--- src/rtl/mips_pkg.sv ---
// Shared types and constants for the MIPS fetch-side control path.
// Holds the PC sequencer state encoding, reset PC and JR decode constants.
package mips_pkg;

  typedef enum logic [1:0] {
    ST_BOOT  = 2'd0,
    ST_RUN   = 2'd1,
    ST_FLUSH = 2'd2,
    ST_HALT  = 2'd3
  } pc_state_e;

  localparam logic [31:0] MIPS_RESET_PC = 32'h0000_0000;

  localparam logic [2:0] JR_OPCODE = 3'b000;
  localparam logic [5:0] JR_FUNC   = 6'b001000;

  // Signed word offset to byte displacement.
  function automatic logic [31:0] br_disp(
    input logic [15:0] off
  );
    return {{14{off[15]}}, off, 2'b00};
  endfunction

endpackage

--- src/rtl/pc_target_calc.sv ---
// Redirect target mux: jr_req > jump_req > branch_taken, plus arithmetic.
// Ports: request flags, jr_addr/jump_index/branch_offset/link_addr in; target, valid out.
module pc_target_calc
  import mips_pkg::*;
(
  input  logic        jr_req,
  input  logic        jump_req,
  input  logic        branch_taken,
  input  logic [31:0] jr_addr,
  input  logic [25:0] jump_index,
  input  logic [15:0] branch_offset,
  input  logic [31:0] link_addr,
  output logic [31:0] target,
  output logic        valid
);

  logic [31:0] j_tgt;
  logic [31:0] b_tgt;

  assign j_tgt = {link_addr[31:28], jump_index, 2'b00};
  // Wraps mod 2^32 by construction.
  assign b_tgt = link_addr + br_disp(branch_offset);

  always_comb begin
    target = 32'h0;
    valid  = 1'b0;
    priority case (1'b1)
      jr_req: begin
        target = jr_addr;
        valid  = 1'b1;
      end
      jump_req: begin
        target = j_tgt;
        valid  = 1'b1;
      end
      branch_taken: begin
        target = b_tgt;
        valid  = 1'b1;
      end
      default: ;
    endcase
  end

endmodule

--- src/rtl/pc_seq_ctrl.sv ---
// Fetch PC sequencer: owns fetch pc and decode pc shadow, takes redirects.
// Ports: clock/reset, imem_ready, stall, redirect requests in;
// pc, fetch_en, flush, dec_pc, link_addr, redirect out.
// Option PC_ALIGN_CHECK_EN: misaligned target halts and raises addr_err.
module pc_seq_ctrl
  import mips_pkg::*;
#(
  parameter logic [31:0] RESET_PC     = MIPS_RESET_PC,
  parameter int          FLUSH_CYCLES = 1
) (
  input  logic        clock,
  input  logic        reset,
  input  logic        imem_ready,
  input  logic        stall,
  input  logic        jr_req,
  input  logic        jump_req,
  input  logic        branch_taken,
  input  logic [31:0] jr_addr,
  input  logic [25:0] jump_index,
  input  logic [15:0] branch_offset,
  output logic [31:0] pc,
  output logic        fetch_en,
  output logic        flush,
  output logic [31:0] dec_pc,
  output logic [31:0] link_addr,
  output logic        redirect
`ifdef PC_ALIGN_CHECK_EN
  ,
  output logic        addr_err
`endif
);

  localparam logic [1:0] CNT_INIT = 2'(FLUSH_CYCLES - 1);

  pc_state_e   state_q, state_d;
  logic [31:0] pc_q, pc_d;
  logic [31:0] dec_pc_q, dec_pc_d;
  logic        dec_valid_q, dec_valid_d;
  logic [1:0]  cnt_q, cnt_d;

  logic [31:0] tgt_raw;
  logic [31:0] target;
  logic        tgt_valid;
  logic        req_ok;
  logic        fault;

  assign link_addr = dec_pc_q + 32'd4;

  pc_target_calc u_calc (
    .jr_req        (jr_req),
    .jump_req      (jump_req),
    .branch_taken  (branch_taken),
    .jr_addr       (jr_addr),
    .jump_index    (jump_index),
    .branch_offset (branch_offset),
    .link_addr     (link_addr),
    .target        (tgt_raw),
    .valid         (tgt_valid)
  );

  // Requests only count for a live decode slot in RUN; stall wins.
  assign req_ok = (state_q == ST_RUN) & dec_valid_q
                & ~stall & tgt_valid;

`ifdef PC_ALIGN_CHECK_EN
  assign target   = tgt_raw;
  assign fault    = req_ok & (|tgt_raw[1:0]);
  assign redirect = req_ok & ~(|tgt_raw[1:0]);
  assign addr_err = (state_q == ST_HALT);
`else
  assign target   = tgt_raw & ~32'h3;
  assign fault    = 1'b0;
  assign redirect = req_ok;
`endif

  always_comb begin
    state_d     = state_q;
    pc_d        = pc_q;
    dec_pc_d    = dec_pc_q;
    dec_valid_d = dec_valid_q;
    cnt_d       = cnt_q;
    fetch_en    = 1'b0;
    flush       = 1'b0;
    unique case (state_q)
      ST_BOOT: begin
        state_d = ST_RUN;
      end
      ST_RUN: begin
        fetch_en = 1'b1;
        if (redirect) begin
          // Same-cycle fetch is dropped: no pc+4.
          pc_d        = target;
          dec_valid_d = 1'b0;
          cnt_d       = CNT_INIT;
          state_d     = ST_FLUSH;
        end else if (fault) begin
          pc_d        = tgt_raw;
          dec_valid_d = 1'b0;
          state_d     = ST_HALT;
        end else if (!stall) begin
          if (imem_ready) begin
            pc_d        = pc_q + 32'd4;
            dec_pc_d    = pc_q;
            dec_valid_d = 1'b1;
          end else begin
            dec_valid_d = 1'b0;
          end
        end
      end
      ST_FLUSH: begin
        flush       = 1'b1;
        dec_valid_d = 1'b0;
        if (cnt_q == 2'd0) begin
          state_d = ST_RUN;
        end else begin
          cnt_d = cnt_q - 2'd1;
        end
      end
      ST_HALT: begin
        flush       = 1'b1;
        dec_valid_d = 1'b0;
      end
      default: begin
        state_d = ST_BOOT;
      end
    endcase
  end

  always_ff @(posedge clock or posedge reset) begin
    if (reset) begin
      state_q     <= ST_BOOT;
      pc_q        <= RESET_PC;
      dec_pc_q    <= RESET_PC;
      dec_valid_q <= 1'b0;
      cnt_q       <= 2'd0;
    end else begin
      state_q     <= state_d;
      pc_q        <= pc_d;
      dec_pc_q    <= dec_pc_d;
      dec_valid_q <= dec_valid_d;
      cnt_q       <= cnt_d;
    end
  end

  assign pc     = pc_q;
  assign dec_pc = dec_pc_q;

endmodule

--- config.mk ---
export PLATFORM = asap7
export DESIGN_NAME = pc_seq_ctrl
export DESIGN_NICKNAME = d
export VERILOG_FILES = /design/src/rtl/mips_pkg.sv /design/src/rtl/pc_target_calc.sv /design/src/rtl/pc_seq_ctrl.sv
export SDC_FILE = /design/constraint.sdc
export NUM_CORES = 1
export LEC_CHECK = 0
export BUFFER_PORTS_ARGS = -buffer_cell BUFx3_ASAP7_75t_R
export CAP_MARGIN = 40
export CORE_UTILIZATION = 40
export CORNER = WC
export CTS_CLUSTER_SIZE = 10
export DETAILED_ROUTE_END_ITERATION = 12
export PLACE_DENSITY = 0.67
export RECOVER_POWER = 100
export SLEW_MARGIN = 10
export SYNTH_ARGS = -nofsm -noshare
export SYNTH_HDL_FRONTEND = slang
export SYNTH_SLANG_ARGS = --single-unit
--- constraint.sdc ---
# times in ps, capacitances in fF
create_clock -name clock -period 1000 [get_ports clock]
set_input_delay 200 -clock clock [delete_from_list [all_inputs] [get_ports clock]]
set_output_delay 200 -clock clock [all_outputs]
set_load 0.5 [all_outputs]
==> out/qor.csv, run 1 <==
stage;metric;value;unit
detailed_routing;remaining antenna violation count after routing;0;
setup_path;worst endpoint required time;800;ps
synth;Yosys Warn Count;1;
setup_path;RR Startpoint;dec_pc[2];
floorplanning;I/O Pins;180;
worst_hold_path;worst hold-check path type;flop to flop;
timing;fmax;1.04;GHz
cells_and_area;FILL cells;1585;
timing;RSZ-0062 raised after global routing;false;
worst_hold_path;HP Start;pc[26];
setup_path;Critical Path AT;761;ps
floorplanning;die extent in x;18.8;um
grt;vias in the first global route;8884;
placement;PortBufs;171;
placement;GP Congestion;0.584;
synth;#FFs+latches synth;65;
setup_path;Crit Path Max Fanout;18;
cts;CTS tree;built;
worst_hold_path;Cells on Worst Hold Path;1;
timing;final setup TNS;0;ps
cells_and_area;fin cells;1260;
cts;CTS root buf;BUFx4;
synth;Post-Syn Instances;942;
setup_path;reg2reg end;pc[30];
grt;largest net degree at the start of global routing;44;
placement;Detailed Place HPWL;2540;um
cts;CTS Buffer Depth;2;
setup_path;CP endpoint kind;primary output;
cts;clk slew on worst S/H paths;44;ps
detailed_routing;M4 WL post-DR;361;um
cells_and_area;commonest non-fill, non-tap cell in the layout;BUFx2;
cells_and_area;area grow syn2layout;16.0;%
detailed_routing;M2 wire length;1170;um
setup_path;Worst setup SP type;flop;
synth;Post-Synthesis Cell Area;112;um^2
power_and_ir_drop;worst IR drop on VDD;0.00123;V
timing;post-layout minimum cycle time;961;ps
timing;Setup Skew;8.42;ps
floorplanning;Core Area;276;um^2
synth;number of distinct library cells after synthesis;41;
worst_hold_path;WHS Endpoint;pc[26];
detailed_routing;DRT iter0 DRCs;273;
placement;placed insts;1244;
setup_path;WS Path Type;flop to primary output;
setup_path;delay-heaviest family, CP;simple AND/OR/NAND/NOR gates;
setup_path;critical-path cell list;OR5x1 > OR4x2 > BUFx6f > OR4x1 > NOR2x1 > XNOR2x2 > BUFx2;
floorplanning;die area;352;um^2
power_and_ir_drop;total power;0.601;mW
flow_run;Max Cap Viol;0;
cts;Clk Latency, worst-skew pair;98;ps
timing;Hold Vio Cnt, Final;0;
detailed_routing;wire length on M3;1610;um
setup_path;CP max-delay cell;DFFASRHQNx1;
synth;post-synthesis average cell area;0.119;um^2
cts;total CTS buffers;9;
cts;CTS H-tree lvls;3;
synth;sequential-to-total area share from yosys stat;0.219;
setup_path;FF-to-FF path depth;12;
detailed_routing;WL final;3240;um
detailed_routing;DRC;0;
cells_and_area;share of cells above drive strength 1;0.438;
detailed_routing;WL/cell;2.57;um
grt;GRT Residual Overflow;0;
timing;worst-margin pin slew;481;ps
setup_path;Crit path largest cell delay;147;ps
detailed_routing;Via Count;9986;
timing;period utilization;0.961;
timing;Setup-failing EPs final;0;
power_and_ir_drop;LEAKAGE;1340;nW
timing;fin. max-slew vios;79;
setup_path;crit path buf inv count;2;
floorplanning;initial core utilization;0.408;
grt;first-pass GRT wire length;4840;um
cells_and_area;ant diodes;0;
floorplanning;num rows;61;
setup_path;internal reg-to-reg setup slack;81;ps
status;violated checks;max-slew violations;
detailed_routing;DR vias/cell;7.93;
cells_and_area;fin nets;1216;
status;status;finished with violations;
cells_and_area;most frequent cells in the layout;BUFx2 (109), OR3x1 (95), INVx1 (94);
cts;clock sinks;65;
detailed_routing;DR pass1 iterations;6;
floorplanning;die height;18.8;um
grt;Tot GR Track Use;0.110;
timing;Slew headroom;-0.503;
power_and_ir_drop;PD cells;4610;mW/mm^2
layer usage:
metal,GRT usage,up-vias,part of all wire
M1,-,3658,-
M2,0.254,5510,0.36
M3,0.226,701,0.50
M4,0.0284,117,0.11
M5,0.0266,0,0.031
M6,0,0,0
M7,0,-,0
flip-flops by register name, summed over array words and instances (netlist names):
register and cells:
dec_pc 30, cnt_q 2, state_q 2, dec_valid_q 1
pc 30
worst max path at each step:
stage,start,depth (start not counted),slack (ps),end
after floorplan,branch_offset[0],13,168,pc[25]
after global placement,branch_offset[0],14,81,pc[25]
after detailed placement,branch_offset[0],14,72,pc[25]
after CTS,dec_pc[2],7,10,link_addr[30]
after global routing,dec_pc[2],7,10,link_addr[30]
final,dec_pc[2],7,39,link_addr[30]
what timing repair did:
action | 4_1_cts | 5_1_grt
setup endpoints to repair | 0 | 2
hold endpoints to repair | 0 | 0
setup buffers | 0 | 0
hold buffers | 0 | 0
gates resized for setup | 0 | 1
synthesized netlist by cell type (all sizes together):
cell       count  area, um^2
FA             2       0.408
AO221         23        3.35
NAND3          1       0.160
AOI221         4       0.816
TIELO          1      0.0437
XOR2          10        1.60
AO22           6       0.802
OA31           6        1.31
AO21          49        4.29
MAJ            4       0.525
NOR3           5       0.802
OR3           95        8.31
OAI22          1       0.146
AND5           5       0.583
OR5           10        1.17
OAI21         32        3.73
OA211         34        3.97
INV           95        4.16
OA33           1       0.146
AO31           1       0.233
AOI21         10        1.17
AOI211         7        1.22
AND4           9       0.919
OR2           27        2.36
BUF           79        6.01
AO32          15        1.75
OA21          92        9.39
NOR2          35        3.06
OA22           3       0.437
TIEHI          1      0.0437
DFFASRHQN     65        24.6
AND3          34        2.97
NAND2         29        2.54
OR4           30        3.06
AOI22          6       0.875
AND2          42        3.67
XNOR2         73        11.8
final cells by class:
cell class / count / area [um^2] / area share
clock buffer: 9 / 0.919 / 0.00704
clock inverter: 7 / 1.36 / 0.0104
inverter: 95 / 4.17 / 0.0320
multi-input combinational: 701 / 77.6 / 0.595
sequential: 65 / 24.6 / 0.189
tap: 122 / 3.56 / 0.0273
tie: 71 / 3.11 / 0.0238
timing repair buffer: 190 / 15.1 / 0.116
report_power, final:
group | total (mW) | switching (mW) | leakage (nW) | internal (mW)
registers | 0.141 | 0.0412 | 156 | 0.0996
clock network | 0.0454 | 0.0288 | 27.2 | 0.0165
logic | 0.415 | 0.189 | 1160 | 0.224
total | 0.601 | 0.259 | 1340 | 0.340
cells by family (layout without fill, tap and decap cells):
logic type | Yosys count | after routing | synth area share
buf+inv | 174 | 301 | 0.0904
compound gates | 290 | 290 | 0.299
flops | 65 | 65 | 0.219
other cells | 2 | 71 | 0.000778
simple gates | 322 | 322 | 0.263
xor+xnor | 83 | 83 | 0.119
fa+ha+maj | 6 | 6 | 0.00830
through the flow:
step | worst slack [ps] | hold slack (ps) | util | area, um^2
floorplan | 168 | 90.2 | - | 115
global placement | 81.2 | 95.3 | 0.470 | 130
detailed placement | 71.9 | 95.7 | 0.470 | 130
CTS | 10.0 | 95.1 | 0.478 | 132
global route | 9.92 | 98.9 | 0.473 | 130
finish | 38.6 | 95.9 | 0.473 | 130
Power figures use the tool's default switching activity.
==> run 2: changes to the inputs <==
--- a/config.mk
+++ b/config.mk
@@ -7,11 +7,11 @@
 export LEC_CHECK = 0
 export BUFFER_PORTS_ARGS = -buffer_cell BUFx3_ASAP7_75t_R
 export CAP_MARGIN = 40
-export CORE_UTILIZATION = 40
+export CORE_UTILIZATION = 32
 export CORNER = WC
 export CTS_CLUSTER_SIZE = 10
 export DETAILED_ROUTE_END_ITERATION = 12
-export PLACE_DENSITY = 0.67
+export PLACE_DENSITY = 0.57
 export RECOVER_POWER = 100
 export SLEW_MARGIN = 10
 export SYNTH_ARGS = -nofsm -noshare
==> constraint.sdc (replaced) <==
# times in ps, capacitances in fF
create_clock -name clock -period 950 [get_ports clock]
set_input_delay 190 -clock clock [delete_from_list [all_inputs] [get_ports clock]]
set_output_delay 190 -clock clock [all_outputs]
set_load 0.5 [all_outputs]
==> run 2 against run 1 <==
  * Critical path depth unchanged
  * The flow still finishes with violations (max-slew violations)
  * Critical path type unchanged
  * Global-route usage fell by 1.6 points
  * Clock power rose by 6.8%
  * Largest power group unchanged
  * Flip-flop and latch count unchanged
  * Highest routed layer unchanged
  * Worst setup slack lost 9.9 ps
  * Via count up 0.45%
  * Sequential power is essentially flat
==> out/qor.csv, run 2 (synthesis results as in run 1) <==
stage;metric;value;unit;change
cts;clock sinks;65;;unchanged
setup_path;worst endpoint required time;760;ps;was 800 ps
detailed_routing;DR vias/cell;7.82;;was 7.93
power_and_ir_drop;LEAKAGE;1350;nW;was 1340 nW
cts;CTS Buffer Depth;2;;unchanged
detailed_routing;DRC;0;;unchanged
grt;M4 Usage GRT;0.0214;;was 0.0284
worst_hold_path;worst hold-check path type;flop to flop;;unchanged
timing;fmax;1.09;GHz;
power_and_ir_drop;PD cells;4870;mW/mm^2;was 4610 mW/mm^2
timing;fin. max-slew vios;77;;was 79
floorplanning;initial core utilization;0.323;;was 0.408
detailed_routing;WL final;3430;um;was 3240 um
cts;Clk Latency, worst-skew pair;98;ps;about the same
detailed_routing;WL/cell;2.67;um;was 2.57 um
timing;Hold WS;98.3;ps;was 95.9 ps
cts;Setup Buffers After CTS;0;;unchanged
floorplanning;die area;430;um^2;was 352 um^2
cts;total CTS buffers;9;;unchanged
timing;final setup TNS;0;ps;unchanged
status;status;finished with violations;;unchanged
cells_and_area;FILL cells;1887;;was 1,585
cells_and_area;design area;131;um^2;was 130 um^2
timing;worst-margin pin slew;546;ps;was 481 ps
detailed_routing;DR pass1 iterations;4;;was 6
power_and_ir_drop;worst IR drop on VDD;0.00110;V;was 0.00123 V
placement;GP Congestion;0.554;;was 0.584
grt;largest net degree at the start of global routing;39;;was 44
cells_and_area;commonest non-fill, non-tap cell in the layout;BUFx2;;unchanged
timing;post-layout minimum cycle time;921;ps;
cells_and_area;fin nets;1223;;was 1,216
flow_run;Max Cap Viol;0;;unchanged
floorplanning;I/O Pins;180;;unchanged
cts;CTS root buf;BUFx4;;unchanged
timing;RSZ-0062 raised after global routing;false;;unchanged
timing;Hold Vio Cnt, Final;0;;unchanged
timing;Setup Skew;8.84;ps;was 8.42 ps
cells_and_area;most frequent cells in the layout;BUFx2 (116), OR3x1 (95), INVx1 (94);;was BUFx2 (109), OR3x1 (95), INVx1 (94)
cts;post-CTS sizing;0;;unchanged
cells_and_area;area occupied by multi-input gates;77.6;um^2;about the same
cts;CTS tree;built;;unchanged
placement;PortBufs;171;;unchanged
grt;Global Route M3 Usage;0.193;;was 0.226
cts;clk slew on worst S/H paths;45;ps;was 44 ps
grt;Tot GR Track Use;0.0936;;was 0.110
floorplanning;die height;20.7;um;was 18.8 um
placement;placed insts;1267;;was 1,244
cells_and_area;register area;24.6;um^2;unchanged
floorplanning;num rows;69;;was 61
cts;CTS H-tree lvls;3;;unchanged
floorplanning;die extent in x;20.7;um;was 18.8 um
floorplanning;Core Area;348;um^2;was 276 um^2
grt;M2 Usage GRT;0.217;;was 0.254
cells_and_area;fin cells;1283;;was 1,260
placement;DP Area;131;um^2;was 130 um^2
grt;grt peak-use layer;M2;;unchanged
cells_and_area;area grow syn2layout;16.7;%;was 16.0%
grt;GRT Residual Overflow;0;;unchanged
cells_and_area;ant diodes;0;;unchanged
timing;Setup-failing EPs final;0;;unchanged
setup_path;CP endpoint kind;primary output;;unchanged
setup_path;Critical Path AT;731;ps;was 761 ps
timing;Slew headroom;-0.706;;was -0.503
cts;number of hold buffers added after cts;0;;unchanged
detailed_routing;DRT iter0 DRCs;177;;was 273
grt;first-pass GRT wire length;5030;um;was 4840 um
cells_and_area;share of cells above drive strength 1;0.440;;was 0.438
status;violated checks;max-slew violations;;unchanged
detailed_routing;Via Count;10031;;was 9,986
setup_path;WS Path Type;flop to primary output;;unchanged
placement;Detailed Place HPWL;2680;um;was 2540 um
timing;period utilization;0.970;;
setup_path;Worst setup SP type;flop;;unchanged
detailed_routing;remaining antenna violation count after routing;0;;unchanged
setup_path;Crit Path Max Fanout;32;;was 18
grt;vias in the first global route;8913;;was 8,884
==> run 2: metrics by stage <==
step	power, mW	setup slack (ps)	utilization
5_1_grt	0.665	8.00	0.377
3_5_place_dp	0.610	37.7	0.375
6_report	0.639	28.7	0.377
4_1_cts	0.658	30.0	0.381
3_3_place_gp	0.609	41.3	0.375
2_1_floorplan	0.485	128	-
==> run 2: worst max-delay path: stages, from the launching register on <==
cell and delay [ps]:
DFFASRHQNx1 129, OR5x1 120, OR4x1 75, BUFx6f 48, OR4x1 100, NOR2x1 39, XNOR2x2 71, BUFx3 32
==> run 2: report_power, final <==
part	internal [mW]	switching, mW	total [mW]
Sequential	0.105	0.0382	0.143
Clock	0.0177	0.0308	0.0485
Combinational	0.238	0.208	0.447
==> run 2: final cells by class <==
class	count	area share
multi-input combinational	701	0.591
sequential	65	0.188
timing repair buffer	197	0.119
inverter	95	0.0318
tap	138	0.0307
tie	71	0.0237
clock inverter	7	0.00911
clock buffer	9	0.00700
==> run 2: final timing paths <==
path	startpoint	end	slack, ps	cells after the start
worst max register to register	dec_pc[2]	pc[25]	54	14
worst min register to register	state_q[1]	state_q[1]	98	1
worst min-delay path	state_q[1]	state_q[1]	98	1
max in group asynchronous	reset	dec_pc[11]	427	3
worst max-delay path	dec_pc[2]	link_addr[30]	29	7
min in group asynchronous	reset	state_q[0]	240	2
==> run 2: metal layers <==
layer / wire, um / share of wire
M7: 0 / 0
M6: 0 / 0
M5: 98 / 0.029
M4: 295 / 0.086
M3: 1690 / 0.49
M2: 1340 / 0.39
==> run 3: changes to the inputs <==
--- a/config.mk
+++ b/config.mk
@@ -13,6 +13,7 @@
 export DETAILED_ROUTE_END_ITERATION = 12
 export PLACE_DENSITY = 0.57
 export RECOVER_POWER = 100
+export REMOVE_ABC_BUFFERS = 1
 export SLEW_MARGIN = 10
 export SYNTH_ARGS = -nofsm -noshare
 export SYNTH_HDL_FRONTEND = slang
==> run 3 against run 2 <==
  * The flow still finishes with violations (max-slew violations)
  * Total power decreased by 0.74%
  * Largest power group unchanged
  * Critical path type unchanged
  * Flip-flop and latch count unchanged
  * First-iteration DRC count increased by 28%
  * Largest cell class unchanged
==> out/qor.csv, run 3 (synthesis results as in run 1) <==
stage;metric;value;unit;change
setup_path;Worst setup SP type;flop;;unchanged
timing;RSZ-0062 raised after global routing;false;;unchanged
grt;GRT Residual Overflow;0;;unchanged
setup_path;critical-path cell list;OR5x1 > OR4x1 > BUFx5 > OR4x1 > NOR2x1 > XNOR2x2 > BUFx3;;was OR5x1 > OR4x1 > BUFx6f > OR4x1 > NOR2x1 > XNOR2x2 > BUFx3
cells_and_area;area occupied by multi-input gates;77.6;um^2;unchanged
cells_and_area;design area;131;um^2;about the same
cts;number of hold buffers added after cts;0;;unchanged
cells_and_area;register area;24.6;um^2;unchanged
power_and_ir_drop;LEAKAGE;1350;nW;about the same
grt;first-pass GRT wire length;5090;um;was 5030 um
placement;Detailed Place HPWL;2700;um;was 2680 um
detailed_routing;WL final;3480;um;was 3430 um
worst_hold_path;Cells on Worst Hold Path;1;;unchanged
floorplanning;Core Area;348;um^2;unchanged
setup_path;Crit Path Max Fanout;31;;was 32
timing;Slew headroom;-0.492;;was -0.706
setup_path;CP endpoint kind;primary output;;unchanged
worst_hold_path;HP Start;state_q[1];;unchanged
cts;Clk Latency, worst-skew pair;95;ps;was 98 ps
worst_hold_path;WHS Endpoint;state_q[1];;unchanged
setup_path;Critical Path AT;730;ps;was 731 ps
timing;Hold Vio Cnt, Final;0;;unchanged
cells_and_area;area grow syn2layout;16.2;%;was 16.7%
power_and_ir_drop;PD cells;4850;mW/mm^2;was 4870 mW/mm^2
status;violated checks;max-slew violations;;unchanged
detailed_routing;remaining antenna violation count after routing;0;;unchanged
setup_path;delay-heaviest family, CP;simple AND/OR/NAND/NOR gates;;unchanged
cts;CTS tree;built;;unchanged
cts;clock sinks;65;;unchanged
detailed_routing;WL/cell;2.71;um;was 2.67 um
setup_path;CP max-delay cell;DFFASRHQNx1;;unchanged
setup_path;crit path buf inv count;2;;unchanged
setup_path;worst endpoint required time;760;ps;about the same
cells_and_area;most frequent cells in the layout;BUFx2 (119), OR3x1 (95), INVx1 (94);;was BUFx2 (116), OR3x1 (95), INVx1 (94)
floorplanning;I/O Pins;180;;unchanged
cts;CTS root buf;BUFx4;;unchanged
setup_path;internal reg-to-reg setup slack;50;ps;was 54 ps
cells_and_area;commonest non-fill, non-tap cell in the layout;BUFx2;;unchanged
setup_path;Most common cell on crit path;OR4x1;;unchanged
placement;DP Area;130;um^2;was 131 um^2
cells_and_area;share of cells above drive strength 1;0.440;;unchanged
timing;Setup-failing EPs final;0;;unchanged
detailed_routing;M2 wire length;1360;um;was 1340 um
setup_path;reg2reg end;pc[25];;unchanged
worst_hold_path;worst hold-check path type;flop to flop;;unchanged
setup_path;Crit path largest cell delay;124;ps;was 129 ps
timing;worst-margin pin slew;477;ps;was 546 ps
flow_run;Max Cap Viol;0;;unchanged
floorplanning;die area;430;um^2;unchanged
detailed_routing;DRT iter0 DRCs;227;;was 177
detailed_routing;DRC;0;;unchanged
detailed_routing;DR pass1 iterations;4;;unchanged
placement;GP Congestion;0.579;;was 0.554
floorplanning;initial core utilization;0.323;;unchanged
floorplanning;num rows;69;;unchanged
detailed_routing;wire length on M3;1690;um;about the same
placement;PortBufs;171;;unchanged
timing;period utilization;0.968;;was 0.970
cts;total CTS buffers;9;;unchanged
setup_path;RR Startpoint;dec_pc[2];;unchanged
cts;CTS H-tree lvls;3;;unchanged
cts;CTS Buffer Depth;2;;unchanged
floorplanning;die height;20.7;um;unchanged
cells_and_area;fin nets;1223;;unchanged
cts;post-CTS sizing;0;;unchanged
timing;post-layout minimum cycle time;920;ps;was 921 ps
cts;clk slew on worst S/H paths;36;ps;was 45 ps
timing;fin. max-slew vios;32;;was 77
detailed_routing;Via Count;10028;;was 10,031
grt;Tot GR Track Use;0.0949;;was 0.0936
cells_and_area;FILL cells;1875;;was 1,887
grt;vias in the first global route;8848;;was 8,913
cts;Setup Buffers After CTS;0;;unchanged
detailed_routing;M4 WL post-DR;339;um;was 295 um
grt;largest net degree at the start of global routing;54;;was 39
timing;fmax;1.09;GHz;about the same
cells_and_area;ant diodes;0;;unchanged
power_and_ir_drop;worst IR drop on VDD;0.000917;V;was 0.00110 V
setup_path;FF-to-FF path depth;14;;unchanged
detailed_routing;DR vias/cell;7.82;;about the same
status;status;finished with violations;;unchanged
floorplanning;die extent in x;20.7;um;unchanged
timing;Setup Skew;7.27;ps;was 8.84 ps
timing;Hold WS;98.1;ps;was 98.3 ps
setup_path;WS Path Type;flop to primary output;;unchanged
run 3: changes by cell type in the layout (fill, tap and decap cells not counted), sizes merged:
cell and change:
BUF +3, CKINVDC -2, INV -1
run 3: routing by layer:
| layer | up-vias | track usage | share of wire |
|---|---|---|---|
| M7 | - | 0 | 0.0023 |
| M6 | 2 | 0 | 0 |
| M5 | 2 | 0.0197 | 0.024 |
| M4 | 86 | 0.0316 | 0.097 |
| M3 | 638 | 0.194 | 0.49 |
| M2 | 5629 | 0.216 | 0.39 |
| M1 | 3671 | - | - |
run 3: report_power, final:
group          switching, mW  internal, mW  leakage (nW)
clock                 0.0261        0.0193          25.3
combinational          0.207         0.237          1170
sequential            0.0375         0.105           156
run 3: how the worst max path moves through the flow:
stage                          start             to  slack (ps)  cells after the start
floorplan                      stall     dec_pc[10]        -100                      5
global placement    branch_offset[0]         pc[25]          41                     14
detailed placement  branch_offset[0]         pc[25]          40                     14
CTS                        dec_pc[3]  link_addr[30]          15                      7
global route               dec_pc[6]  link_addr[30]           6                      7
finish                     dec_pc[4]  link_addr[30]          30                      7
run 3: area by class of cell:
type,instances,share of cell area
multi-input combinational,701,0.593
sequential,65,0.189
timing repair buffer,197,0.119
inverter,95,0.0319
tap,138,0.0308
tie,71,0.0238
clock buffer,12,0.00948
clock inverter,4,0.00257
run 3: through the flow:
stage                     cells  utilization  power (mW)  setup slack [ps]  TNS (ps)
after global routing       1283        0.375       0.662              6.48         0
after CTS                  1281        0.379       0.653              15.3         0
after floorplan             932            -       0.469             -99.6     -3085
after detailed placement   1265        0.375       0.607              40.2         0
final                      1283        0.375       0.634              30.0         0
after global placement     1265        0.375       0.606              41.5         0
